File: src/rtl/gf_mul_serial_ctrl_pkg.sv
// Shared constants for the gf_mul wrappers: FSM state codes, operand select codes,
// bus width and the constant functions used to size counters and word arrays.
package gf_mul_serial_ctrl_pkg;

  localparam int BUS_W = 16;

  localparam logic [1:0] ST_IDLE = 2'd0;
  localparam logic [1:0] ST_RUN  = 2'd1;
  localparam logic [1:0] ST_DONE = 2'd2;

  localparam logic [1:0] SEL_A   = 2'd0;
  localparam logic [1:0] SEL_B   = 2'd1;
  localparam logic [1:0] SEL_G   = 2'd2;
  localparam logic [1:0] SEL_RSV = 2'd3;

  function automatic int clog2(input int v);
    int r;
    r = 0;
    for (int unsigned i = 0; i < 31; i++) begin
      if ((1 << i) < v) r = int'(i) + 1;
    end
    return (r < 1) ? 1 : r;
  endfunction

  function automatic int nwords(input int width, input int bus_w);
    return (width + bus_w - 1) / bus_w;
  endfunction

endpackage

File: src/rtl/gf_mul_serial_ctrl_one_bit.sv
// One row of the bit-serial GF(2^m) multiplier: shifted partial product plus
// conditional operand add plus conditional reduction, all XOR.
module one_bit #(
  parameter int DATA_WIDTH = 163
) (
  input  logic [DATA_WIDTH-1:0] a,
  input  logic                  b,
  input  logic [DATA_WIDTH-1:0] g,
  input  logic                  t_i1_m1,
  input  logic [DATA_WIDTH-1:0] t_i1_j1,
  output logic [DATA_WIDTH-1:0] out_a,
  output logic                  out_b,
  output logic [DATA_WIDTH-1:0] t_i_j
);

  assign out_a = a;
  assign out_b = b;
  assign t_i_j = t_i1_j1 ^ ({DATA_WIDTH{b}} & a) ^ ({DATA_WIDTH{t_i1_m1}} & g);

endmodule

File: src/rtl/gf_mul_serial_ctrl.sv
// Bit-serial GF(2^m) multiplier engine: operands A, B and reduction polynomial G are
// loaded word by word over a narrow bus, product A*B mod (x^m + G) is read back the same way.
module gf_mul_serial_ctrl
  import gf_mul_serial_ctrl_pkg::*;
#(
  parameter int DATA_WIDTH = 163,
  parameter int BUS_W      = gf_mul_serial_ctrl_pkg::BUS_W
) (
  input  logic             clk,
  input  logic             rst,
  input  logic             wr_en,
  input  logic [1:0]       wr_sel,
  input  logic [3:0]       wr_idx,
  input  logic [BUS_W-1:0] wr_data,
  input  logic             start,
  output logic             busy,
  output logic             done,
  input  logic [3:0]       rd_idx,
  output logic [BUS_W-1:0] rd_data
);

  localparam int NWORDS = nwords(DATA_WIDTH, BUS_W);
  localparam int PAD_W  = NWORDS * BUS_W;
  localparam int CNT_W  = clog2(DATA_WIDTH);

  logic [1:0]            state;
  logic [CNT_W-1:0]      cnt;
  logic [DATA_WIDTH-1:0] a_reg, b_reg, g_reg, t_reg, r_reg;

  logic                  wr_ok;
  logic [DATA_WIDTH-1:0] wr_mask, wr_val;
  logic [DATA_WIDTH-1:0] t_next, t_shift;
  logic [DATA_WIDTH-1:0] unused_row_a;
  logic                  unused_row_b;

  assign busy = (state == ST_RUN);
  assign done = (state == ST_DONE);

  assign wr_ok = wr_en && (state == ST_IDLE) && (32'(wr_idx) < NWORDS) && (wr_sel != SEL_RSV);

  // Word placement is done in a padded vector so the top word's bits past m-1 fall off the cast.
  assign wr_mask = DATA_WIDTH'(PAD_W'({BUS_W{1'b1}}) << (BUS_W * 32'(wr_idx)));
  assign wr_val  = DATA_WIDTH'(PAD_W'(wr_data) << (BUS_W * 32'(wr_idx)));

  function automatic logic [DATA_WIDTH-1:0] merge(input logic [DATA_WIDTH-1:0] old_v);
    return (old_v & ~wr_mask) | (wr_val & wr_mask);
  endfunction

  assign t_shift = {t_reg[DATA_WIDTH-2:0], 1'b0};

  one_bit #(.DATA_WIDTH(DATA_WIDTH)) row (
    .a       (a_reg),
    .b       (b_reg[cnt]),
    .g       (g_reg),
    .t_i1_m1 (t_reg[DATA_WIDTH-1]),
    .t_i1_j1 (t_shift),
    .out_a   (unused_row_a),
    .out_b   (unused_row_b),
    .t_i_j   (t_next)
  );

  always_ff @(posedge clk) begin
    if (rst) begin
      state <= ST_IDLE;
      cnt   <= '0;
      a_reg <= '0;
      b_reg <= '0;
      g_reg <= '0;
      t_reg <= '0;
      r_reg <= '0;
    end else begin
      case (state)
        ST_IDLE: begin
          if (wr_ok) begin
            case (wr_sel)
              SEL_A:   a_reg <= merge(a_reg);
              SEL_B:   b_reg <= merge(b_reg);
              SEL_G:   g_reg <= merge(g_reg);
              default: ;
            endcase
          end
          if (start) begin
            t_reg <= '0;
            cnt   <= CNT_W'(DATA_WIDTH - 1);
            state <= ST_RUN;
          end
        end
        ST_RUN: begin
          t_reg <= t_next;
          if (cnt == '0) begin
            r_reg <= t_next;
            state <= ST_DONE;
          end else begin
            cnt <= cnt - 1'b1;
          end
        end
        ST_DONE: state <= ST_IDLE;
        default: state <= ST_IDLE;
      endcase
    end
  end

  logic [PAD_W-1:0] r_pad;
  logic [BUS_W-1:0] rd_words [NWORDS];

  assign r_pad = PAD_W'(r_reg);

  for (genvar k = 0; k < NWORDS; k++) begin : g_rd
    assign rd_words[k] = r_pad[k*BUS_W +: BUS_W];
  end

  assign rd_data = (32'(rd_idx) < NWORDS) ? rd_words[rd_idx] : '0;

endmodule

File: config.mk
export PLATFORM = asap7
export DESIGN_NAME = gf_mul_serial_ctrl
export DESIGN_NICKNAME = d
export VERILOG_FILES = /design/src/rtl/gf_mul_serial_ctrl_pkg.sv /design/src/rtl/gf_mul_serial_ctrl_one_bit.sv /design/src/rtl/gf_mul_serial_ctrl.sv
export SDC_FILE = /design/constraint.sdc
export NUM_CORES = 2
export LEC_CHECK = 0
export ABC_AREA = 1
export BUFFER_PORTS_ARGS = -buffer_cell BUFx2_ASAP7_75t_R
export CAP_MARGIN = 0
export CORE_MARGIN = 1
export CORE_UTILIZATION = 54
export CORNER = BC
export DETAILED_ROUTE_END_ITERATION = 10
export PLACE_DENSITY_LB_ADDON = 0.2
export SYNTH_ARGS = -nofsm -noshare
export SYNTH_HDL_FRONTEND = slang
export SYNTH_SLANG_ARGS = --single-unit
File: constraint.sdc
# times in ps, capacitances in fF
create_clock -name clk -period 355 [get_ports clk]
set_clock_uncertainty 5 [all_clocks]
set_input_delay 53.25 -clock clk [delete_from_list [all_inputs] [get_ports clk]]
set_output_delay 53.25 -clock clk [all_outputs]
set_load 2 [all_outputs]
File: asap7_excerpts/config.mk
# Some lines of asap7/config.mk
# The design's config.mk overrides what is set with ?=.
export DONT_USE_CELLS          = *x1p*_ASAP7* *xp*_ASAP7*
export DONT_USE_CELLS          += SDF* ICG*
export MIN_ROUTING_LAYER       ?= M2
export MIN_CLK_ROUTING_LAYER   ?= M4
export MAX_ROUTING_LAYER       ?= M7
File: asap7_excerpts/tech.lef
# Some lines of asap7/lef/asap7_tech_1x_201209.lef
LAYER M1
  TYPE ROUTING ;
  DIRECTION VERTICAL ;
  PITCH 0.036 ;
  WIDTH 0.018 ;
END M1
LAYER M2
  TYPE ROUTING ;
  DIRECTION HORIZONTAL ;
  WIDTH 0.018 ;
  PITCH 0.045 0.036 ;
END M2
LAYER M3
  TYPE ROUTING ;
  DIRECTION VERTICAL ;
  PITCH 0.036 ;
  WIDTH 0.018 ;
END M3
LAYER M4
  TYPE ROUTING ;
  DIRECTION HORIZONTAL ;
  PITCH 0.048 ;
  WIDTH 0.024 ;
END M4
LAYER M5
  TYPE ROUTING ;
  DIRECTION VERTICAL ;
  PITCH 0.048 ;
  WIDTH 0.024 ;
END M5
LAYER M6
  TYPE ROUTING ;
  DIRECTION HORIZONTAL ;
  PITCH 0.064 ;
  WIDTH 0.032 ;
END M6
LAYER M7
  TYPE ROUTING ;
  DIRECTION VERTICAL ;
  PITCH 0.064 ;
  WIDTH 0.032 ;
  TYPE ROUTING ;
  DIRECTION VERTICAL ;
END M7
# Some lines of asap7/lef/asap7sc7p5t_28_R_1x_220121a.lef
SITE asap7sc7p5t
  CLASS CORE ;
  SIZE 0.054 BY 0.270 ;
END asap7sc7p5t
File: asap7_excerpts/setRC.tcl
# Some lines of asap7/setRC.tcl
# Resistance in kohm and capacitance in fF, per um of wire. Final timing uses extracted values instead.
set_layer_rc -layer M2 -resistance 4.62311E-02 -capacitance 1.84542E-01
set_layer_rc -layer M3 -resistance 3.63251E-02 -capacitance 1.53955E-01
set_layer_rc -layer M4 -resistance 2.03083E-02 -capacitance 1.89434E-01
set_layer_rc -layer M5 -resistance 1.93005E-02 -capacitance 1.71593E-01
set_layer_rc -layer M6 -resistance 1.18619E-02 -capacitance 1.76146E-01
set_layer_rc -layer M7 -resistance 1.25311E-02 -capacitance 1.47030E-01
set_wire_rc -signal -resistance 3.23151E-02 -capacitance 1.73323E-01
set_wire_rc -clock -resistance 5.13971E-02 -capacitance 1.44549E-01
File: asap7_excerpts/cells.lib
/* Excerpt of the cell library that the flow read, with its values unchanged. Cells: for some kinds
   of gate, the type with the most instances after synthesis. It also covers part of the worst setup
   path after synthesis. Some of that path's arcs have their delay table, in full. Further tables
   are examples, with their first few index points only. All files have the units and conditions of
   the first. Other cells, attributes and tables are omitted. */
/* asap7/lib/NLDM/asap7sc7p5t_INVBUF_RVT_FF_nldm_220122.lib.gz */
library (asap7sc7p5t_INVBUF_RVT_FF_nldm_211120) {
  delay_model : table_lookup;
  capacitive_load_unit (1,ff);
  leakage_power_unit : "1pW";
  time_unit : "1ps";
  voltage_unit : "1V";
  nom_temperature : 0;
  nom_voltage : 0.77;
  operating_conditions (PVT_0P77V_0C) {
    process : 1;
    temperature : 0;
    voltage : 0.77;
  }
  lu_table_template (delay_template_7x7_x1) {
    variable_1 : input_net_transition;
    variable_2 : total_output_net_capacitance;
  }
  cell (BUFx2_ASAP7_75t_R) {
    area : 0.0729;
    leakage_power () {
      value : 86.9786;
    }
    pin (Y) {
      direction : output;
      function : "A";
    }
    pin (A) {
      direction : input;
      capacitance : 0.577042;
      rise_capacitance : 0.577042;
      fall_capacitance : 0.576706;
    }
  }
  cell (INVx1_ASAP7_75t_R) {
    area : 0.04374;
    leakage_power () {
      value : 32.6162;
    }
    pin (Y) {
      direction : output;
      function : "!A";
      timing () {
        related_pin : "A";
        timing_sense : negative_unate;
        timing_type : combinational;
        cell_fall (delay_template_7x7_x1) {
          index_1 ("5, 10, 20, 40, 80, 160, 320");
          index_2 ("0.72, 1.44, 2.88, 5.76, 11.52, 23.04, 46.08");
          values ( \
            "4.69356, 6.37879, 9.72935, 16.3992, 29.7051, 56.2699, 109.458", \
            "5.91043, 7.93671, 11.3697, 17.9746, 31.2557, 57.8164, 110.967", \
            "7.4414, 10.1602, 14.3589, 21.2492, 34.4354, 61.0358, 114.182", \
            "9.35102, 13.0167, 18.6943, 27.2499, 40.9069, 67.4718, 120.526", \
            "11.6061, 16.525, 24.021, 35.6269, 53.035, 80.1167, 133.667", \
            "14.0438, 20.6049, 30.6629, 45.8437, 69.4384, 104.651, 159.314", \
            "15.9662, 24.7547, 38.2493, 58.9832, 90.5531, 137.12, 207.424" \
          );
        }
      }
    }
    pin (A) {
      direction : input;
      capacitance : 0.683716;
      rise_capacitance : 0.683678;
      fall_capacitance : 0.683716;
    }
  }
}
/* asap7/lib/NLDM/asap7sc7p5t_OA_RVT_FF_nldm_211120.lib.gz */
library (asap7sc7p5t_OA_RVT_FF_nldm_211120) {
  cell (OA211x2_ASAP7_75t_R) {
    area : 0.11664;
    leakage_power () {
      value : 109.87;
    }
    pin (Y) {
      direction : output;
      function : "(A1 * B * C) + (A2 * B * C)";
    }
    pin (A1) {
      direction : input;
      capacitance : 0.541166;
      rise_capacitance : 0.536639;
      fall_capacitance : 0.541166;
    }
    pin (A2) {
      direction : input;
      capacitance : 0.570419;
      rise_capacitance : 0.570067;
      fall_capacitance : 0.570419;
    }
    pin (B) {
      direction : input;
      capacitance : 0.437017;
      rise_capacitance : 0.437017;
      fall_capacitance : 0.430291;
    }
    pin (C) {
      direction : input;
      capacitance : 0.447261;
      rise_capacitance : 0.447261;
      fall_capacitance : 0.439142;
    }
  }
}
/* asap7/lib/NLDM/asap7sc7p5t_SIMPLE_RVT_FF_nldm_211120.lib.gz */
library (asap7sc7p5t_SIMPLE_RVT_FF_nldm_250407) {
  power_lut_template (power_template_7x7) {
    variable_1 : input_transition_time;
    variable_2 : total_output_net_capacitance;
  }
  cell (NAND2x1_ASAP7_75t_R) {
    area : 0.08748;
    cell_leakage_power : 73.0228;
    leakage_power () {
      value : 73.0228;
    }
    pin (Y) {
      direction : output;
      function : "(!A) + (!B)";
      internal_power () {
        related_pin : "B";
        rise_power (power_template_7x7) {
          index_1 ("5, 10, 20");
          index_2 ("0.72, 1.44, 2.88");
          values ( \
            "0.258992, 0.283162, 0.305277", \
            "0.236216, 0.257186, 0.281577", \
            "0.228164, 0.240709, 0.257539" \
          );
        }
      }
    }
    pin (A) {
      direction : input;
      capacitance : 1.07898;
      rise_capacitance : 1.07898;
      fall_capacitance : 1.04531;
    }
    pin (B) {
      direction : input;
      capacitance : 1.08055;
      rise_capacitance : 1.07894;
      fall_capacitance : 1.08055;
    }
  }
}
/* asap7/lib/NLDM/asap7sc7p5t_SEQ_RVT_FF_nldm_220123.lib */
library (asap7sc7p5t_SEQ_RVT_FF_nldm_220123) {
  lu_table_template (delay_template_7x7) {
    variable_1 : input_net_transition;
    variable_2 : total_output_net_capacitance;
  }
  power_lut_template (passive_power_template_7x1) {
    variable_1 : input_transition_time;
  }
  cell (DFFHQNx1_ASAP7_75t_R) {
    area : 0.2916;
    leakage_power () {
      value : 150.698;
    }
    pin (QN) {
      direction : output;
      function : "IQN";
      timing () {
        related_pin : "CLK";
        timing_sense : non_unate;
        timing_type : rising_edge;
        cell_fall (delay_template_7x7) {
          index_1 ("5, 10, 20, 40, 80, 160, 320");
          index_2 ("0.72, 1.44, 2.88, 5.76, 11.52, 23.04, 46.08");
          values ( \
            "32.221, 35.789, 41.5655, 50.4255, 65.2031, 92.4605, 145.878", \
            "33.746, 37.3171, 43.095, 51.954, 66.7169, 93.9906, 147.409", \
            "36.461, 40.0331, 45.8049, 54.6668, 69.46, 96.7046, 150.123", \
            "40.3932, 43.9543, 49.7248, 58.5865, 73.3693, 100.627, 154.045", \
            "45.564, 49.1282, 54.8955, 63.7651, 78.5317, 105.809, 159.231", \
            "52.3004, 55.8437, 61.6145, 70.4879, 85.2735, 112.537, 165.966", \
            "60.604, 64.1543, 69.9242, 78.7897, 93.5819, 120.861, 174.31" \
          );
        }
      }
    }
    pin (CLK) {
      direction : input;
      capacitance : 0.52201;
      rise_capacitance : 0.517449;
      fall_capacitance : 0.52201;
      internal_power () {
        when : "(!D * !QN)";
        fall_power (passive_power_template_7x1) {
          index_1 ("5, 10, 20");
          values ( \
            "0.729938, 0.724046, 0.718802" \
          );
        }
      }
    }
    pin (D) {
      direction : input;
      capacitance : 0.62135;
      rise_capacitance : 0.62135;
      fall_capacitance : 0.619256;
    }
    ff (IQN,IQNN) {
      clocked_on : "CLK";
      next_state : "!D";
    }
  }
}
Use of the excerpt's cells after synthesis
- cells by type (cell ; number ; area (µm²)):
    NAND2x1 ; 902 ; 78.907
    DFFHQNx1 ; 825 ; 240.570
    INVx1 ; 593 ; 25.938
    OA211x2 ; 490 ; 57.154
    BUFx2 ; 357 ; 26.025
    types not in the excerpt (27) ; 1732 ; 198.740
    total ; 4899 ; 627.334

Slew, load and delay along the worst setup path after synthesis
Ideal clock, no wire load.
- path type: register to register
- launch clock arrival: 0.0 ps
- arc by arc (cell ; arc ; edges ; input transition (ps) ; fanout ; load capacitance (fF) ; arc delay (ps) ; arrival at the output (ps)):
    DFFHQNx1 ; CLK -> QN ; rise -> fall ; 0.0 ; 3 ; 4.76 ; 45.8 ; 45.8
    BUFx3 ; A -> Y ; fall -> fall ; 33.5 ; 10 ; 7.88 ; 26.3 ; 72.1
    BUFx3 ; A -> Y ; fall -> fall ; 16.8 ; 10 ; 10.08 ; 23.8 ; 95.9
    AO21x1 ; A1 -> Y ; fall -> fall ; 19.8 ; 1 ; 1.24 ; 20.1 ; 116.1
    AOI21x1 ; B -> Y ; fall -> rise ; 9.9 ; 1 ; 1.08 ; 10.0 ; 126.0
    OAI21x1 ; A2 -> Y ; rise -> fall ; 14.5 ; 1 ; 1.05 ; 8.4 ; 134.4
    NAND2x1 ; A -> Y ; fall -> rise ; 15.7 ; 2 ; 1.92 ; 14.6 ; 149.0
    INVx1 ; A -> Y ; rise -> fall ; 18.1 ; 1 ; 1.09 ; 8.5 ; 157.5
    AOI21x1 ; A2 -> Y ; fall -> rise ; 10.0 ; 1 ; 1.09 ; 9.7 ; 167.3
    AOI21x1 ; A2 -> Y ; rise -> fall ; 18.7 ; 1 ; 1.08 ; 9.0 ; 176.2
    NAND2x1 ; B -> Y ; fall -> rise ; 14.4 ; 1 ; 1.22 ; 10.5 ; 186.7
    AOI21x1 ; A1 -> Y ; rise -> fall ; 12.9 ; 1 ; 0.69 ; 8.2 ; 194.9
    BUFx3 ; A -> Y ; fall -> fall ; 9.6 ; 10 ; 6.52 ; 18.6 ; 213.5
    BUFx6f ; A -> Y ; fall -> fall ; 14.0 ; 10 ; 8.09 ; 17.3 ; 230.8
    BUFx3 ; A -> Y ; fall -> fall ; 10.4 ; 10 ; 10.79 ; 22.4 ; 253.2
    OAI21x1 ; A2 -> Y ; fall -> rise ; 20.8 ; 1 ; 1.08 ; 11.8 ; 265.1
    NAND2x1 ; A -> Y ; rise -> fall ; 16.5 ; 2 ; 2.17 ; 10.7 ; 275.8
    AOI21x1 ; A2 -> Y ; fall -> rise ; 14.8 ; 1 ; 0.62 ; 9.4 ; 285.1
- arrival time: 285.1 ps
- data required time: 335.3 ps
- path slack: 50.2 ps

==> run summary <==
The run finished, with violations left. The checks that failed: negative setup slack. STA classifies the critical path endpoint as a register. The synthesized design spends more area on one cell type than any other, namely DFFHQNx1. The first global-routing pass estimated 21.03 mm of wire.

The synthesized netlist occupies a cell area of 627.3 µm². The proportion of layout cells with a drive suffix above 1 was 21.07%. The initialized floorplan defines 125 standard-cell rows. The area growth from synthesis to layout is 3.967%. The tools report the hold violation count in the final report as 0. The vias per cell was 8.206; the number of nets in the finished design was 4,786. The global-route usage over all layers was 12.71%. The tools report the DRC violation count after routing as 0. The die outline width is 36.08 µm, and the global placer's final weighted congestion is 0.5840. The setup slack after layout was -11.69 ps. In the post-synthesis netlist, the biggest area contributors are DFFHQNx1 38%, NAND2x1 13%, OA211x2 9.1%, OAI21x1 7.7%, NAND3x1 4.8%. For this run, the slowest stage of the critical path takes 62 ps. The total placed instance area is 627.9 µm², and the die height is 36.08 µm. Worst min-delay path category: input pin to register. The number of cells produced by synthesis was 4,899. Clock latency on the worst-skew pair, taken at its later pin, is 81 ps. Dividing the detail-routed wire length by the instance count gives 2.770 µm. For this design the static power due to leakage is 418.1 nW.

The synthesized net count was 4,929; the worst-path maximum fanout was 31. For this run, the register share of the synthesized area comes to 38.35%. The final core utilization was 56.81%. Ranked by instance count, the synthesized netlist is headed by 902 x NAND2x1, 825 x DFFHQNx1, 593 x INVx1, 490 x OA211x2, 412 x OAI21x1. Cell with the most instances after synthesis: NAND2x1.

The clock transition at the register clock pins on the worst setup and hold paths after CTS is 20 ps, and the number of flip-flops and latches in the synthesized netlist is 825. The number of warning messages in the yosys log is 1, and the post-DP HPWL is 8.664 mm. For the count of non-filler cells in the finished layout, the log shows 5,102. The pre-CTS setup slack was 16.60 ps. The smallest clock period supported by the final layout is computed as 366.7 ps. The finished cells cover 652.2 µm².

Counting every sink on the clock net gives 825. The number of iterations in the first detailed-routing pass is 6, and the worst vdd rail ir drop is 0.006083 V. The async set-reset flop share out of synthesis came out at 0%. Grouping stages by cell kind, the critical path spends the most delay in simple AND/OR/NAND/NOR gates.

The run gives 0 as the total global routing overflow. The proportion of netlist area held by the largest area contributor is 38.35%. The run gives 34.76% as the worst slew margin relative to its limit. Counting the buffers created by CTS gives 43. Pin placement for this block handled 48 I/O pins.

In this run, placement finished with an instance count of 5,008. The type of the setup path with the least slack is register to register. On the critical path, the stage with the largest delay is an instance of DFFHQNx2.

The number of antenna diodes in the final layout is 0. The post-route setup TNS was -200.2 ps. The run gives 0.001302 mm² as the die outline area.

The total length of routed wires was 14.13 mm. Entering global routing, the biggest net connects 120 pins. The logs give 36,340 for the via count of the first global-routing pass and 32 for the number of distinct library cells after synthesis. The buffer type at the clock tree root is BUFx8. The critical path contains buffers and inverters numbering 4 combined.

The initial utilization of the core area, before any placement, comes to 54.64%. The actual transition at the worst max-transition pin was 208.8 ps; the number of max-cap violations was 0. STA classifies the critical path startpoint as a register. In the synthesized netlist the dominant register cell turns out to be DFFHQNx1. For the worst endpoint data arrival time, the log shows 423 ps. The count of input and output buffers is 47.

TritonCTS built the clock tree. The total setup violations reported at the end of the flow was 33; the detailed router's first-iteration violation count was 950. The run gives 411 ps as the data required time at the worst endpoint. The critical path goes through INVx4, NOR2x2, BUFx3, BUFx3, AOI22x1, AOI21x1, OAI21x1, AND2x2, NOR2x1, NOR2x1, OAI21x1, BUFx24, NAND3x1, NAND2x1, AOI21x1. Dividing the synthesized area by the synthesized cell count gives 0.1281 µm². Setup slack on the worst reg-to-reg path comes out at -12 ps. The detail route stage leaves a number of antenna-violating nets equal to 0. The number of max-slew violations in the final report is 0. The H-tree generated during clock tree synthesis spans 2 levels. Setup repair after global routing could not meet its margin everywhere.

For this run, the top clock speed supported by timing is 2.727 GHz. The areal power density over the cells came out at 13,050 mW/mm². The largest buffer count on any clock path is 3. The placeable core region was 0.001148 mm². The final route contains 41,870 vias. The final period utilization is 103.3%.
==> worst min-delay path, stage by stage <==
cell and delay [ps]:
BUFx2 10, BUFx3 17, AO21x1 16, AOI21x1 5
==> metrics by stage <==
stage / hold slack [ps] / power [W]
after global routing: 9.198 / 0.008672
final: 14.35 / 0.008515
after CTS: 6.845 / 0.008445
after floorplan: 38.23 / 0.005257
after detailed placement: 39.48 / 0.005606
after global placement: 39.36 / 0.005605
==> power breakdown <==
group | total (W) | switching, W | internal (W)
Clock | 0.00294 | 0.00129 | 0.00166
Combinational | 0.00176 | 0.00119 | 0.000579
Sequential | 0.00381 | 0.0000859 | 0.00372
==> cell usage in the layout (no fill, tap or decap), types with 18 or more instances in the layout <==
cell type	instances
AND2x2	27
AND3x1	20
AO21x1	336
AO32x1	18
AOI21x1	223
BUFx16f	42
BUFx2	55
BUFx3	94
BUFx6f	60
DFFHQNx1	823
INVx1	590
NAND2x1	901
NAND3x1	181
NOR2x1	243
OA211x2	490
OAI21x1	412
XOR2x2	163
==> worst paths after layout <==
kind / startpoint / end / depth (start not counted)
setup / recovery: cnt[0]$_SDFFE_PP0P_ / r_reg[77]$_SDFFE_PP0P_ / 15
hold / removal: rst / r_reg[37]$_SDFFE_PP0P_ / 4
setup reg to reg: cnt[0]$_SDFFE_PP0P_ / r_reg[77]$_SDFFE_PP0P_ / 15
hold reg to reg: r_reg[15]$_SDFFE_PP0P_ / r_reg[15]$_SDFFE_PP0P_ / 2
==> metal layers <==
metal	GRT usage (%)	wire [µm]	up-vias
M1	-	-	15720
M2	32.16	5680	23730
M3	25.62	6842	2259
M4	2.077	1339	166
M5	1.896	268	2
M6	0	0	0
M7	0	0	-
==> kinds of logic after synthesis <==
family | after synthesis | share of synthesized area, %
xor+xnor | 163 | 4.167
compound gates | 1510 | 26.67
simple gates | 1402 | 21.77
buf+inv | 999 | 9.043
flops | 825 | 38.35
==> final cells by class <==
cell class	count	area [µm²]
Clock buffer	73	20.65
Clock inverter	5	0.3645
Fill cell	5877	496.0
Inverter	597	26.30
Multi-Input combinational cell	3075	331.0
Sequential cell	825	240.6
Tap cell	313	9.127
Timing Repair Buffer	214	24.19
==> repair_timing <==
item                                    4_1_cts  5_1_grt
resized for setup                             0       21
hold buffers                                  3        0
endpoints found under the setup margin        0      158
setup buffers                                 0       10
hold endpoints to repair                      4        0
No activity file was read; power rests on OpenSTA's default activity.
